`src/rtl/chip_pkg.sv`:
```
// Shared state encoding, default widths and channel-index width helper
// for the chip trigger-capture block.
package chip_pkg;

  typedef enum logic [1:0] {
    IDLE    = 2'd0,
    CAPTURE = 2'd1,
    HOLDOFF = 2'd2
  } state_e;

  localparam int DW_DEF = 16;
  localparam int LW_DEF = 20;

  function automatic int ch_width(input int n);
    return (n > 1) ? $clog2(n) : 1;
  endfunction

endpackage

```
`src/rtl/chip_trig_arb.sv`:
```
// Combinational channel arbiter: lowest hit index wins, or in round-robin
// mode the search starts just after the previous winner and wraps.
module chip_trig_arb
  import chip_pkg::*;
#(
  parameter int N_CH = 8,
  parameter int CW   = ch_width(N_CH)
) (
  input  logic [N_CH-1:0] hit_i,
  input  logic [CW-1:0]   ptr_i,
  input  logic            rr_i,
  output logic [CW-1:0]   win_o,
  output logic            any_hit_o
);

  int            start;
  logic [CW-1:0] idx;
  logic          found;

  always_comb begin
    win_o = '0;
    found = 1'b0;
    idx   = '0;
    start = rr_i ? (int'(ptr_i) + 1) % N_CH : 0;
    for (int i = 0; i < N_CH; i++) begin
      idx = CW'((start + i) % N_CH);
      if (!found && hit_i[idx]) begin
        found = 1'b1;
        win_o = idx;
      end
    end
  end

  assign any_hit_o = |hit_i;

endmodule

```
`src/rtl/chip_trig_capture.sv`:
```
// Threshold-triggered frame capture over N_CH sample streams.
// Define CHIP_PRETRIG_EN to emit frames from a PRE-deep pre-trigger delay line.
module chip_trig_capture
  import chip_pkg::*;
#(
  parameter int  N_CH = 8,
  parameter int  DW   = DW_DEF,
  parameter int  LW   = LW_DEF,
  parameter int  PRE  = 4,
  localparam int CW   = ch_width(N_CH)
) (
  input  logic               clk_sys,
  input  logic               rst_n,
  input  logic [N_CH*DW-1:0] in_data_i,
  input  logic               in_vld_i,
  output logic               in_rdy_o,
  output logic [DW-1:0]      out_data_o,
  output logic [CW-1:0]      out_ch_o,
  output logic               out_sof_o,
  output logic               out_eof_o,
  output logic               out_vld_o,
  input  logic               out_rdy_i,
  input  logic               cfg_en_i,
  input  logic [DW-1:0]      cfg_th_i,
  input  logic [LW-1:0]      cfg_len_i,
  input  logic [LW-1:0]      cfg_holdoff_i,
  input  logic               cfg_rr_i,
  output logic               stat_busy_o,
  output logic [15:0]        stat_trig_cnt_o
);

  if (N_CH < 1 || PRE < 1) begin : g_param_check
    $error("chip_trig_capture: N_CH and PRE must both be >= 1");
  end

  state_e        state_q;
  logic [LW-1:0] cnt_q;
  logic [CW-1:0] ch_q;
  logic [CW-1:0] rr_ptr_q;
  logic [DW-1:0] out_data_q;
  logic [CW-1:0] out_ch_q;
  logic          out_sof_q;
  logic          out_eof_q;
  logic          out_vld_q;
  logic [15:0]   trig_cnt_q;

  logic [DW-1:0]   live [N_CH];
  logic [N_CH-1:0] hit;
  logic [CW-1:0]   win;
  logic            any_hit;
  logic            accept;
  logic [CW-1:0]   sel_ch;
  logic [DW-1:0]   sel_data;

  always_comb begin
    for (int k = 0; k < N_CH; k++) begin
      live[k] = in_data_i[k*DW +: DW];
      hit[k]  = live[k] >= cfg_th_i;
    end
  end

  chip_trig_arb #(
    .N_CH (N_CH),
    .CW   (CW)
  ) u_arb (
    .hit_i     (hit),
    .ptr_i     (rr_ptr_q),
    .rr_i      (cfg_rr_i),
    .win_o     (win),
    .any_hit_o (any_hit)
  );

  assign in_rdy_o = ~out_vld_q | out_rdy_i;
  assign accept   = in_vld_i & in_rdy_o;
  assign sel_ch   = (state_q == IDLE) ? win : ch_q;

`ifdef CHIP_PRETRIG_EN
  // Trigger decisions use live data; emitted samples come PRE accepted beats late.
  logic [DW-1:0] dly_q [PRE][N_CH];

  always_ff @(posedge clk_sys or negedge rst_n) begin
    if (!rst_n) begin
      for (int p = 0; p < PRE; p++) begin
        for (int k = 0; k < N_CH; k++) begin
          dly_q[p][k] <= '0;
        end
      end
    end else if (accept) begin
      for (int k = 0; k < N_CH; k++) begin
        dly_q[0][k] <= live[k];
        for (int p = 1; p < PRE; p++) begin
          dly_q[p][k] <= dly_q[p-1][k];
        end
      end
    end
  end

  assign sel_data = dly_q[PRE-1][sel_ch];
`else
  assign sel_data = live[sel_ch];
`endif

  always_ff @(posedge clk_sys or negedge rst_n) begin
    if (!rst_n) begin
      state_q    <= IDLE;
      cnt_q      <= '0;
      ch_q       <= '0;
      rr_ptr_q   <= '0;
      out_data_q <= '0;
      out_ch_q   <= '0;
      out_sof_q  <= 1'b0;
      out_eof_q  <= 1'b0;
      out_vld_q  <= 1'b0;
      trig_cnt_q <= '0;
    end else if (accept) begin
      out_vld_q <= 1'b0;
      out_sof_q <= 1'b0;
      out_eof_q <= 1'b0;
      unique case (state_q)
        IDLE: begin
          if (cfg_en_i && any_hit) begin
            out_vld_q  <= 1'b1;
            out_sof_q  <= 1'b1;
            out_data_q <= sel_data;
            out_ch_q   <= win;
            ch_q       <= win;
            rr_ptr_q   <= win;
            if (trig_cnt_q != 16'hFFFF) trig_cnt_q <= trig_cnt_q + 16'd1;
            if (cfg_len_i > LW'(1)) begin
              state_q <= CAPTURE;
              cnt_q   <= cfg_len_i - LW'(1);
            end else begin
              out_eof_q <= 1'b1;
              state_q   <= (cfg_holdoff_i != '0) ? HOLDOFF : IDLE;
              cnt_q     <= cfg_holdoff_i;
            end
          end
        end
        CAPTURE: begin
          out_vld_q  <= 1'b1;
          out_data_q <= sel_data;
          out_ch_q   <= ch_q;
          // cnt_q holds the beats still owed after this one's predecessor.
          if (cnt_q == LW'(1)) begin
            out_eof_q <= 1'b1;
            state_q   <= (cfg_holdoff_i != '0) ? HOLDOFF : IDLE;
            cnt_q     <= cfg_holdoff_i;
          end else begin
            cnt_q <= cnt_q - LW'(1);
          end
        end
        HOLDOFF: begin
          if (cnt_q <= LW'(1)) begin
            state_q <= IDLE;
            cnt_q   <= '0;
          end else begin
            cnt_q <= cnt_q - LW'(1);
          end
        end
        default: state_q <= IDLE;
      endcase
    end else if (out_rdy_i) begin
      out_vld_q <= 1'b0;
      out_sof_q <= 1'b0;
      out_eof_q <= 1'b0;
    end
  end

  assign out_data_o      = out_data_q;
  assign out_ch_o        = out_ch_q;
  assign out_sof_o       = out_sof_q;
  assign out_eof_o       = out_eof_q;
  assign out_vld_o       = out_vld_q;
  assign stat_busy_o     = (state_q != IDLE);
  assign stat_trig_cnt_o = trig_cnt_q;

endmodule

```
`config.mk`:
```
export PLATFORM = ihp-sg13g2
export DESIGN_NAME = chip_trig_capture
export DESIGN_NICKNAME = d
export VERILOG_FILES = /design/src/rtl/chip_pkg.sv /design/src/rtl/chip_trig_arb.sv /design/src/rtl/chip_trig_capture.sv
export SDC_FILE = /design/constraint.sdc
export NUM_CORES = 1
export LEC_CHECK = 0
export ABC_AREA = 1
export ABC_CLOCK_PERIOD_IN_PS = 2360
export BUFFER_PORTS_ARGS = -buffer_cell sg13g2_buf_4
export CORE_MARGIN = 22
export CORE_UTILIZATION = 44
export DETAILED_ROUTE_END_ITERATION = 7
export GPL_TIMING_DRIVEN = 0
export MAX_ROUTING_LAYER = Metal4
export PLACE_DENSITY = 0.69
export SLEW_MARGIN = 25
export SYNTH_ARGS = -nofsm -noshare
export SYNTH_HDL_FRONTEND = slang
export SYNTH_SLANG_ARGS = --single-unit
```
`constraint.sdc`:
```
create_clock -name clk_sys -period 2.36 [get_ports clk_sys]
set_input_delay 0.472 -clock clk_sys [delete_from_list [all_inputs] [get_ports clk_sys]]
set_output_delay 0.472 -clock clk_sys [all_outputs]
set_load 0.02 [all_outputs]
```
==> summary.md, run 1 <==
| Metric | Value |
|---|---|
| Setup violators final | `20` |
| Chip height | `about 230 µm` |
| Hold Buf Count CTS | `0` |
| Share of cells above drive strength 1 | `0.296` |
| # Taps | `0` |
| HP Class | `reg -> reg` |
| Htree depth | `4` |
| Starting density of the core | `0.447` |
| Reg2Reg Launch Point | `rr_ptr_q[0]$_DFFE_PN0P_` |
| Worst-margin pin slew | `292 ps` |
| Final worst-path setup slack | `-631 ps` |
| Routability cong. | `between 0.7 and 0.8` |
| Fill cells | `around 2000` |
| Peak VDD IR | `0.0165 V` |
| Hpwl dp | `approximately 43 mm` |
| Hold depth | `1` |
| Critical path class | `in -> reg` |
| Cells after Synth | `roughly 1500` |
| Pre-antenna DRT Iters | `5` |
| Worst Setup End Kind | `register` |
| Reg2reg end | `out_data_o[5]$_DFFE_PN0P_` |
| Power Total | `approximately 12 mW` |
| Hold Slack | `approximately 290 ps` |
| Sw frac | `0.405` |
| Setup tns final | `-9070 ps` |
| Placed Cells | `roughly 1700` |
| Total CTS buffers | `17` |
| Gr ovfl total | `0` |
| DRC errors left | `0` |
| DIE AREA | `~54000 µm²` |
| Site Rows | `49` |
| Leak | `about 1000 nW` |
| RSZ-0062 raised after global routing | `true` |
| Data required, critical path | `between 2000 and 3000 ps` |
| Crit path DAT | `between 3000 and 4000 ps` |
| Vias/cell | `between 6 and 7` |
| Largest net degree at the start of global routing | `17` |
| Internal Power | `between 7 and 8 mW` |
| CTS max path bufs | `2` |
| Synth unique cells | `37` |
| CP most frequent cell | `nand2_2` |
| Dpl ws | `-1590 ps` |
| Yosys reg bits | `63` |
| Initial DRC Count | `a little under 700` |
| Worst slew margin | `0.884` |
| CTS tree | `built` |
| Crit-path slowest cell | `nor3_2` |
| Switching power | `roughly 4.8 mW` |
| Post-DP Area | `about 19000 µm²` |
| Final Hold Viols | `0` |
| Syn nets | `between 1500 and 2000` |
| Worst R2R Path Depth | `27` |
| Power per cell area | `554 nW/µm²` |
| Fin. max-slew vios | `0` |
| Clock share of power | `0.120` |
| Fmax | `about 330 MHz` |
| Vias in the first global route | `approximately 11000` |
| Mapped Area | `roughly 15000 µm²` |
| CP max stage delay | `approximately 140 ps` |
| Sequential Power Share | `0.188` |
| Core ar. | `about 35000 µm²` |
| # clock sinks | `63` |
| PortBufs | `roughly 220` |
| I/O pin count | `230` |
| Max Fanout on Critical Path | `8` |
| Detailed Route WL | `50.6 mm` |
| Worst-path clk slew | `roughly 30 ps` |
| Root Driver | `buf_8` |
| Ant diodes | `0` |
| All-layer global routing usage | `0.170` |
| Register area | `just over 3000 µm²` |
| Multi-input logic area | `between 10000 and 15000 µm²` |
| Most frequent cells in the layout | `247 x buf_4, 247 x nand3_1, 224 x inv_1, 216 x nand2_1, 154 x nor2_1` |
| Synth Area per Inst | `10.6 µm²` |
| Final ANT Viol Nets | `0` |
| Status | `complete, but fails checks` |
| Max-fanout violation count | `1` |
| Final min period | `~3000 ps` |
| Max-cap violations | `0` |
| Combinational power share | `0.692` |
| Initial antenna violation count | `0` |
| Design area | `roughly 21000 µm²` |
| Skew final | `6.52 ps` |
| Final cell count without fillers | `1800` |
| Area Overhead vs Synth | `37.2%` |
| Failing checks | `max-fanout violations, negative setup slack` |
| Final net count | `about 2000` |
| Hold EP | `stat_trig_cnt_o[4]$_DFFE_PN0P_` |
| Seq/Total Area, Yosys | `0.199` |
| Routed vias | `about 11000` |
| Min-delay src | `stat_trig_cnt_o[4]$_DFFE_PN0P_` |
| Routed wire length per instance | `about 28 µm` |
| Reg2Reg Setup Slack | `-450 ps` |
| Global-route wire length before repair | `75.8 mm` |
| End-of-flow core utilization | `0.613` |
| Die width | `roughly 230 µm` |
| Startpoint types | `input pin` |
| Final period utilization | `1.27` |
| Worst-skew pair later-pin latency | `~290 ps` |
| Ys Warns | `1` |
-- area by class of cell --
cell class | count | share of cell area
multi-input combinational | 1083 | 0.476
timing repair buffer | 326 | 0.216
sequential | 63 | 0.145
inverter | 245 | 0.0665
buffer | 65 | 0.0609
clock buffer | 17 | 0.0353
clock inverter | 1 | 0.000256
-- cell usage after synthesis, drive strengths merged --
master | number | share of area
inv | 245 | 0.090
a22oi | 67 | 0.047
nor2 | 184 | 0.090
nand4 | 7 | 0.0049
xnor2 | 20 | 0.019
nand2b | 25 | 0.016
nand3b | 7 | 0.0057
a21oi | 50 | 0.030
and2 | 3 | 0.0018
a21o | 5 | 0.0041
a221oi | 8 | 0.0075
nor2b | 14 | 0.0082
xor2 | 8 | 0.0075
and3 | 4 | 0.0033
nand3 | 247 | 0.14
or2 | 1 | 0.00059
buf | 66 | 0.077
nand2 | 331 | 0.18
nor3 | 23 | 0.016
dfrbpq | 63 | 0.20
nor4 | 21 | 0.015
or4 | 2 | 0.0019
mux2 | 1 | 0.0012
o21ai | 55 | 0.032
-- how the worst max path moves through the flow --
stage	from	end	cells past startpoint
after global placement	in_data_i[97]	out_data_o[4]$_DFFE_PN0P_	32
final	cfg_th_i[1]	out_data_o[5]$_DFFE_PN0P_	36
after floorplan	cfg_th_i[1]	out_data_o[14]$_DFFE_PN0P_	32
after CTS	cfg_th_i[2]	out_data_o[5]$_DFFE_PN0P_	34
after detailed placement	cfg_th_i[13]	out_data_o[5]$_DFFE_PN0P_	30
after global routing	cfg_th_i[1]	out_data_o[4]$_DFFE_PN0P_	37
-- state kept, by name, summed over array words and instances, names as in the netlist --
name,cells
out_vld_o,1
out_ch_o,3
out_data_o,16
cnt_q,20
out_eof_o,1
rr_ptr_q,3
state_q,2
stat_trig_cnt_o,16
out_sof_o,1
-- critical path, delay by kind of cell --
kind                   cells  cell delay (ps)
and+or+nand+nor           28             2050
buffers and inverters      8              630
-- what timing repair did --
item,4_1_cts,5_1_grt
pin swaps,45,50
endpoints found under the hold margin,0,0
setup endpoints to repair,54,49
gates resized for setup,116,67
setup buffers,21,26
-- metal layers --
layer	up-vias	wire, µm	global-route usage
Metal1	5472	-	-
Metal3	470	22500	0.194
Metal5	-	0	-
Metal4	0	3380	0.00659
Metal2	5091	24700	0.302
-- logic make-up after synthesis --
kind of cell / after synthesis / synth area share
AO/OA/AOI/OAI: 185 / 0.121
XOR/XNOR: 28 / 0.0263
buffers and inverters: 311 / 0.167
flip-flops: 63 / 0.199
multiplexers: 1 / 0.00117
AND/OR/NAND/NOR: 869 / 0.485
-- power by group through the flow --
stage | sequential [mW] | clock [mW] | combinational (mW)
2_1_floorplan | 2.27 | 0 | 4.38
3_3_place_gp | 2.22 | 0 | 6.21
3_5_place_dp | 2.22 | 0 | 6.60
4_1_cts | 2.21 | 1.43 | 7.43
5_1_grt | 2.25 | 1.47 | 8.73
6_report | 2.21 | 1.41 | 8.14
Note: power is estimated with default switching activity, not from simulation.
==> run 2, diff against run 1 <==
--- a/config.mk
+++ b/config.mk
@@ -5,7 +5,6 @@
 export SDC_FILE = /design/constraint.sdc
 export NUM_CORES = 1
 export LEC_CHECK = 0
-export ABC_AREA = 1
 export ABC_CLOCK_PERIOD_IN_PS = 2360
 export BUFFER_PORTS_ARGS = -buffer_cell sg13g2_buf_4
 export CORE_MARGIN = 22
==> summary.md, run 2 <==
| Metric | Value |
|---|---|
| Data required, critical path | `approximately 2500 ps` |
| PortBufs | `216` |
| Hold Slack | `around 290 ps` |
| RSZ-0062 raised after global routing | `true` |
| Most common cell after layout, fill and taps aside | `buf_4` |
| Final cell count without fillers | `between 1500 and 2000` |
| Synth unique cells | `38` |
| Root Driver | `buf_8` |
| Site Rows | `around 50` |
| Htree depth | `4` |
| Most frequent cells in the layout | `233 x buf_4, 131 x buf_1, 117 x o21ai_1, 112 x nand2b_1, 88 x nor2_1` |
| Routed vias | `between 10000 and 15000` |
| Final Hold Viols | `0` |
| Detailed Route WL | `roughly 54 mm` |
| Starting density of the core | `0.448` |
| Leak | `about 1000 nW` |
| Seq/Total Area, Yosys | `0.198` |
| Max FFs per register | `20` |
| All-layer global routing usage | `0.173` |
| Fin. max-slew vios | `0` |
| Chip height | `232 µm` |
| Final ANT Viol Nets | `0` |
| Die width | `between 200 and 250 µm` |
| Top-count cell post-synth | `o21ai_1` |
| Yosys top cell area share | `0.198` |
| Dpl ws | `-2020 ps` |
| CTS max path bufs | `2` |
| Routability cong. | `0.758` |
| Total CTS buffers | `17` |
| Critical path class | `in -> reg` |
| Skew final | `~7.3 ps` |
| CP most frequent cell | `buf_1` |
| I/O pin count | `230` |
| Peak VDD IR | `~0.009 V` |
| Post-synth top area cell | `dfrbpq_1` |
| Pre-antenna DRT Iters | `5` |
| Fmax | `291 MHz` |
| Gr ovfl total | `0` |
| Setup violators final | `between 50 and 60` |
| Area contributors post-synth | `dfrbpq_1 20%, mux2_1 9.0%, o21ai_1 6.8%` |
| Status | `complete, but fails checks` |
| Worst-skew pair later-pin latency | `300 ps` |
| Final period utilization | `1.45` |
| Design area | `approximately 23000 µm²` |
| Max Fanout on Critical Path | `6` |
| Max-cap violations | `0` |
| Initial antenna violation count | `0` |
| Startpoint types | `input pin` |
| Crit-path slowest cell | `or4_1` |
| Share of cells above drive strength 1 | `0.307` |
| CTS tree | `built` |
| Worst slew margin | `0.800` |
| DRC errors left | `0` |
| Max-fanout violation count | `1` |
| Yosys reg bits | `63` |
| Initial DRC Count | `between 800 and 900` |
| Routed wire length per instance | `33.3 µm` |
| Core ar. | `between 30000 and 40000 µm²` |
| Final net count | `1806` |
| Worst-margin pin slew | `around 500 ps` |
| HP Class | `reg -> reg` |
| Reg2Reg Setup Slack | `-900 ps` |
| Final worst-path setup slack | `-1070 ps` |
| Syn nets | `between 1000 and 1500` |
| # clock sinks | `63` |
| DIE AREA | `between 50000 and 60000 µm²` |
| Power per cell area | `~370 nW/µm²` |
| Reg with most FFs | `cnt_q` |
| Worst Setup End Kind | `register` |
| Hpwl dp | `~44 mm` |
| Mapped Area | `between 15000 and 20000 µm²` |
| Ys flop type | `dfrbpq_1` |
| Placed Cells | `between 1000 and 1500` |
| Synth Area per Inst | `roughly 13 µm²` |
| Global-route wire length before repair | `76.4 mm` |
| Post-DP Area | `between 15000 and 20000 µm²` |
| Final min period | `roughly 3400 ps` |
| Ant diodes | `0` |
| Vias in the first global route | `10300` |
| Area Overhead vs Synth | `44.9%` |
| CP max stage delay | `290 ps` |
| Largest net degree at the start of global routing | `17` |
| End-of-flow core utilization | `0.649` |
| Ys Warns | `1` |
| Failing checks | `max-fanout violations, negative setup slack` |
| Worst-path clk slew | `around 30 ps` |
| # Taps | `0` |
| Cells after Synth | `1199` |
| Commonest cells post-synth | `117 x o21ai_1, 114 x nand2b_1, 105 x nor2_1` |
| Vias/cell | `around 6.6` |
| Crit path DAT | `3600 ps` |
==> run 2: cell types whose count changed in the layout (fill, tap and decap cells not counted), moves of 43 or more <==
| cell | before | now |
|---|---|---|
| nor2_1 | 154 | 88 |
| buf_1 | 76 | 131 |
| o21ai_1 | 55 | 117 |
| inv_1 | 224 | 55 |
| nor2b_1 | 12 | 56 |
| mux2_1 | 1 | 75 |
| nand2_2 | 115 | 14 |
| nand2_1 | 216 | 65 |
| nand2b_1 | 20 | 112 |
| a221oi_1 | 8 | 51 |
| nand3_1 | 247 | 33 |
==> run 2: path summary, 6_finish.rpt <==
check,end,from,cells after the start
worst max-delay path,rr_ptr_q[1]$_DFFE_PN0P_,cfg_th_i[9],31
worst min-delay path,stat_trig_cnt_o[3]$_DFFE_PN0P_,stat_trig_cnt_o[3]$_DFFE_PN0P_,1
worst max register to register,out_data_o[10]$_DFFE_PN0P_,rr_ptr_q[0]$_DFFE_PN0P_,22
worst min register to register,stat_trig_cnt_o[3]$_DFFE_PN0P_,stat_trig_cnt_o[3]$_DFFE_PN0P_,1
max in group asynchronous,cnt_q[7]$_DFFE_PN0P_,rst_n,4
min in group asynchronous,cnt_q[9]$_DFFE_PN0P_,rst_n,2
==> run 2: area by class of cell <==
cell class / instances / area (µm²)
Timing Repair Buffer: 402 / 5520
Sequential cell: 63 / 3090
Fill cell: 1765 / 12200
Clock buffer: 17 / 749
Clock inverter: 1 / 5.44
Multi-Input combinational cell: 997 / 11300
Buffer: 79 / 1620
Inverter: 56 / 308
==> run 2: cell families (layout without fill, tap and decap cells) <==
| group | count (synthesis) | in the layout | synth area share |
|---|---|---|---|
| AO/OA/AOI/OAI | 258 | 258 | 0.176 |
| buffers and inverters | 139 | 555 | 0.100 |
| flip-flops | 63 | 63 | 0.198 |
| XOR/XNOR | 70 | 70 | 0.0652 |
| multiplexers | 78 | 78 | 0.0921 |
| AND/OR/NAND/NOR | 591 | 591 | 0.368 |
==> run 2: stage by stage <==
| stage | power, mW | TNS [ps] |
|---|---|---|
| 6_report | 8.26 | -24440 |
| 5_1_grt | 8.60 | -30510 |
| 4_1_cts | 7.90 | -16610 |
| 3_5_place_dp | 5.92 | -80320 |
| 3_3_place_gp | 5.79 | -43870 |
| 2_1_floorplan | 4.67 | -7530 |
==> run 2: what timing repair did <==
| action | 4_1_cts | 5_1_grt |
|---|---|---|
| hold buffers | 0 | 0 |
| endpoints found under the setup margin | 63 | 59 |
| setup buffers | 76 | 54 |
| resized for setup | 119 | 97 |
| cloned | 0 | 0 |
| pin swaps | 60 | 86 |
==> run 2: layer usage <==
| metal | track usage | wire [µm] | vias up |
|---|---|---|---|
| Metal5 | - | 0 | - |
| Metal4 | 0.00560 | 4220 | 0 |
| Metal3 | 0.203 | 24300 | 620 |
| Metal2 | 0.303 | 25200 | 4956 |
| Metal1 | - | - | 5145 |
==> run 2: worst max-delay path: cells and delay by family <==
family                 cells  cell delay (ps)
buffers and inverters     18             1340
AO/OA/AOI/OAI              7              910
AND/OR/NAND/NOR            5              730
multiplexers               1              140
==> run 2: report_power, final <==
group          total, mW  switching, mW  internal (mW)
clock network       1.43          0.415           1.01
logic               4.69           2.25           2.44
registers           2.14          0.181           1.96
==> run 3, diff against run 2 <==
--- a/config.mk
+++ b/config.mk
@@ -5,14 +5,14 @@
 export SDC_FILE = /design/constraint.sdc
 export NUM_CORES = 1
 export LEC_CHECK = 0
-export ABC_CLOCK_PERIOD_IN_PS = 2360
+export ABC_CLOCK_PERIOD_IN_PS = 4400
 export BUFFER_PORTS_ARGS = -buffer_cell sg13g2_buf_4
 export CORE_MARGIN = 22
 export CORE_UTILIZATION = 44
 export DETAILED_ROUTE_END_ITERATION = 7
 export GPL_TIMING_DRIVEN = 0
 export MAX_ROUTING_LAYER = Metal4
-export PLACE_DENSITY = 0.69
+export PLACE_DENSITY = 0.66
 export SLEW_MARGIN = 25
 export SYNTH_ARGS = -nofsm -noshare
 export SYNTH_HDL_FRONTEND = slang
==> constraint.sdc (replaced) <==
create_clock -name clk_sys -period 4.4 [get_ports clk_sys]
set_input_delay 0.88 -clock clk_sys [delete_from_list [all_inputs] [get_ports clk_sys]]
set_output_delay 0.88 -clock clk_sys [all_outputs]
set_load 0.02 [all_outputs]
==> summary.md, run 3 (same netlist as run 2, synthesis figures left out) <==
| Metric | Value |
|---|---|
| Critical path cell sequence | `buf_4, buf_8, buf_2, buf_8, buf_1, nand2b_1, nand2_1, a221oi_1, and3_1, a21o_1, buf_1, a22oi_1, and3_1, buf_2, or4_1, a21oi_1, a221oi_1, a221oi_1, buf_8, buf_8, buf_1, mux2_1, o21ai_1, nor4_2` |
| Min-delay src | `stat_trig_cnt_o[8]$_DFFE_PN0P_` |
| Crit path DAT | `around 4400 ps` |
| Routed vias | `between 10000 and 15000` |
| Final cell count without fillers | `approximately 1500` |
| Placed Cells | `around 1500` |
| Setup violators final | `0` |
| Final net count | `1695` |
| DRC errors left | `0` |
| Initial DRC Count | `between 800 and 900` |
| Ant diodes | `0` |
| Bufs and invs on worst path | `10` |
| Final min period | `4190 ps` |
| Root Driver | `buf_8` |
| Status | `complete, but fails checks` |
| CTS max path bufs | `2` |
| Worst-margin pin slew | `about 530 ps` |
| Hold Slack | `290 ps` |
| Reg with most FFs | `cnt_q` |
| Reg2Reg Launch Point | `rr_ptr_q[0]$_DFFE_PN0P_` |
| Crit-path slowest cell | `a221oi_1` |
| HP Class | `reg -> reg` |
| Skew final | `around 11 ps` |
| Peak VDD IR | `roughly 0.0067 V` |
| Core ar. | `34800 µm²` |
| Htree depth | `4` |
| Initial antenna violation count | `0` |
| Worst slew margin | `0.788` |
| Total CTS buffers | `17` |
| Max FFs per register | `20` |
| Routed wire length per instance | `33.4 µm` |
| Vias/cell | `between 6 and 7` |
| Hpwl dp | `approximately 43 mm` |
| PortBufs | `216` |
| Data required, critical path | `around 4600 ps` |
| Routability cong. | `approximately 0.76` |
| Chip height | `232 µm` |
| Die width | `232 µm` |
| Hold Buf Count CTS | `0` |
| Starting density of the core | `0.448` |
| # clock sinks | `63` |
| Worst Setup SP | `cfg_th_i[14]` |
| Most frequent cells in the layout | `226 x buf_4, 117 x o21ai_1, 114 x nand2b_1, 105 x nor2_1, 98 x buf_1` |
| Fmax | `239 MHz` |
| Area Overhead vs Synth | `28.5%` |
| Most common cell after layout, fill and taps aside | `buf_4` |
| Fin. max-slew vios | `0` |
| # Taps | `0` |
| Worst Setup End Kind | `register` |
| Max-fanout violation count | `1` |
| Final Hold Viols | `0` |
| Leak | `1070 nW` |
| Gr ovfl total | `0` |
| Pre-antenna DRT Iters | `4` |
| Vias in the first global route | `slightly below 10000` |
| Worst-path clk slew | `approximately 30 ps` |
| Site Rows | `roughly 50` |
| Detailed Route WL | `approximately 50 mm` |
| Global-route wire length before repair | `73.2 mm` |
| CP max stage delay | `about 250 ps` |
| Final ANT Viol Nets | `0` |
| I/O pin count | `230` |
| Final period utilization | `0.951` |
| Power per cell area | `just under 200 nW/µm²` |
| Dpl ws | `-400 ps` |
| Max-cap violations | `0` |
| All-layer global routing usage | `0.167` |
| Startpoint types | `input pin` |
| CP most frequent cell | `buf_8` |
| Cell family with the largest share of critical-path delay | `buffers and inverters` |
| CTS tree | `built` |
| DIE AREA | `between 50000 and 60000 µm²` |
| Worst-skew pair later-pin latency | `about 290 ps` |
| Max Fanout on Critical Path | `8` |
| Largest net degree at the start of global routing | `17` |
| Critical path class | `in -> reg` |
| Share of cells above drive strength 1 | `0.233` |
| Final worst-path setup slack | `between 200 and 250 ps` |
| Failing checks | `max-fanout violations` |
==> run 3: layout make-up <==
class	instances	area (µm²)
fill	1981	14700
inverter	56	305
timing repair buffer	287	3680
multi-input combinational	997	10900
clock buffer	17	749
clock inverter	1	5.44
buffer	83	1260
sequential	63	3090
==> run 3: final timing paths <==
path	endpoint	slack [ps]	depth (start not counted)
worst max-delay path	out_data_o[10]$_DFFE_PN0P_	210	24
worst min-delay path	stat_trig_cnt_o[8]$_DFFE_PN0P_	290	1
worst max register to register	out_data_o[10]$_DFFE_PN0P_	820	21
worst min register to register	stat_trig_cnt_o[8]$_DFFE_PN0P_	290	1
max in group asynchronous	cnt_q[9]$_DFFE_PN0P_	2590	5
min in group asynchronous	rr_ptr_q[1]$_DFFE_PN0P_	1070	2
==> run 3: routing by layer <==
layer | up-vias | track usage | wire length, µm
Metal2 | 4737 | 0.289 | 24000
Metal1 | 4921 | - | -
Metal3 | 421 | 0.198 | 23400
Metal4 | 0 | 0.00511 | 2880
Metal5 | - | - | 0
==> run 3: metrics by stage <==
stage               total power, mW  utilization  setup TNS (ps)  instance area [µm²]
finish                         3.93        0.576               0                20000
detailed placement             3.13        0.551           -3210                19200
CTS                            3.91        0.574               0                19900
global route                   4.13        0.576           -4.96                20000
floorplan                      2.46            -               0                15600
global placement               3.07        0.538               0                18700
==> run 3: what timing repair did <==
action,CTS,global route
setup endpoints to repair,3,13
pin swaps,1,5
setup buffers,2,7
resized for setup,0,4
==> run 3: power breakdown <==
part,switching (mW),internal (mW),total [mW]
clock network,0.220,0.544,0.764
logic,1.06,0.965,2.02
registers,0.0954,1.05,1.14
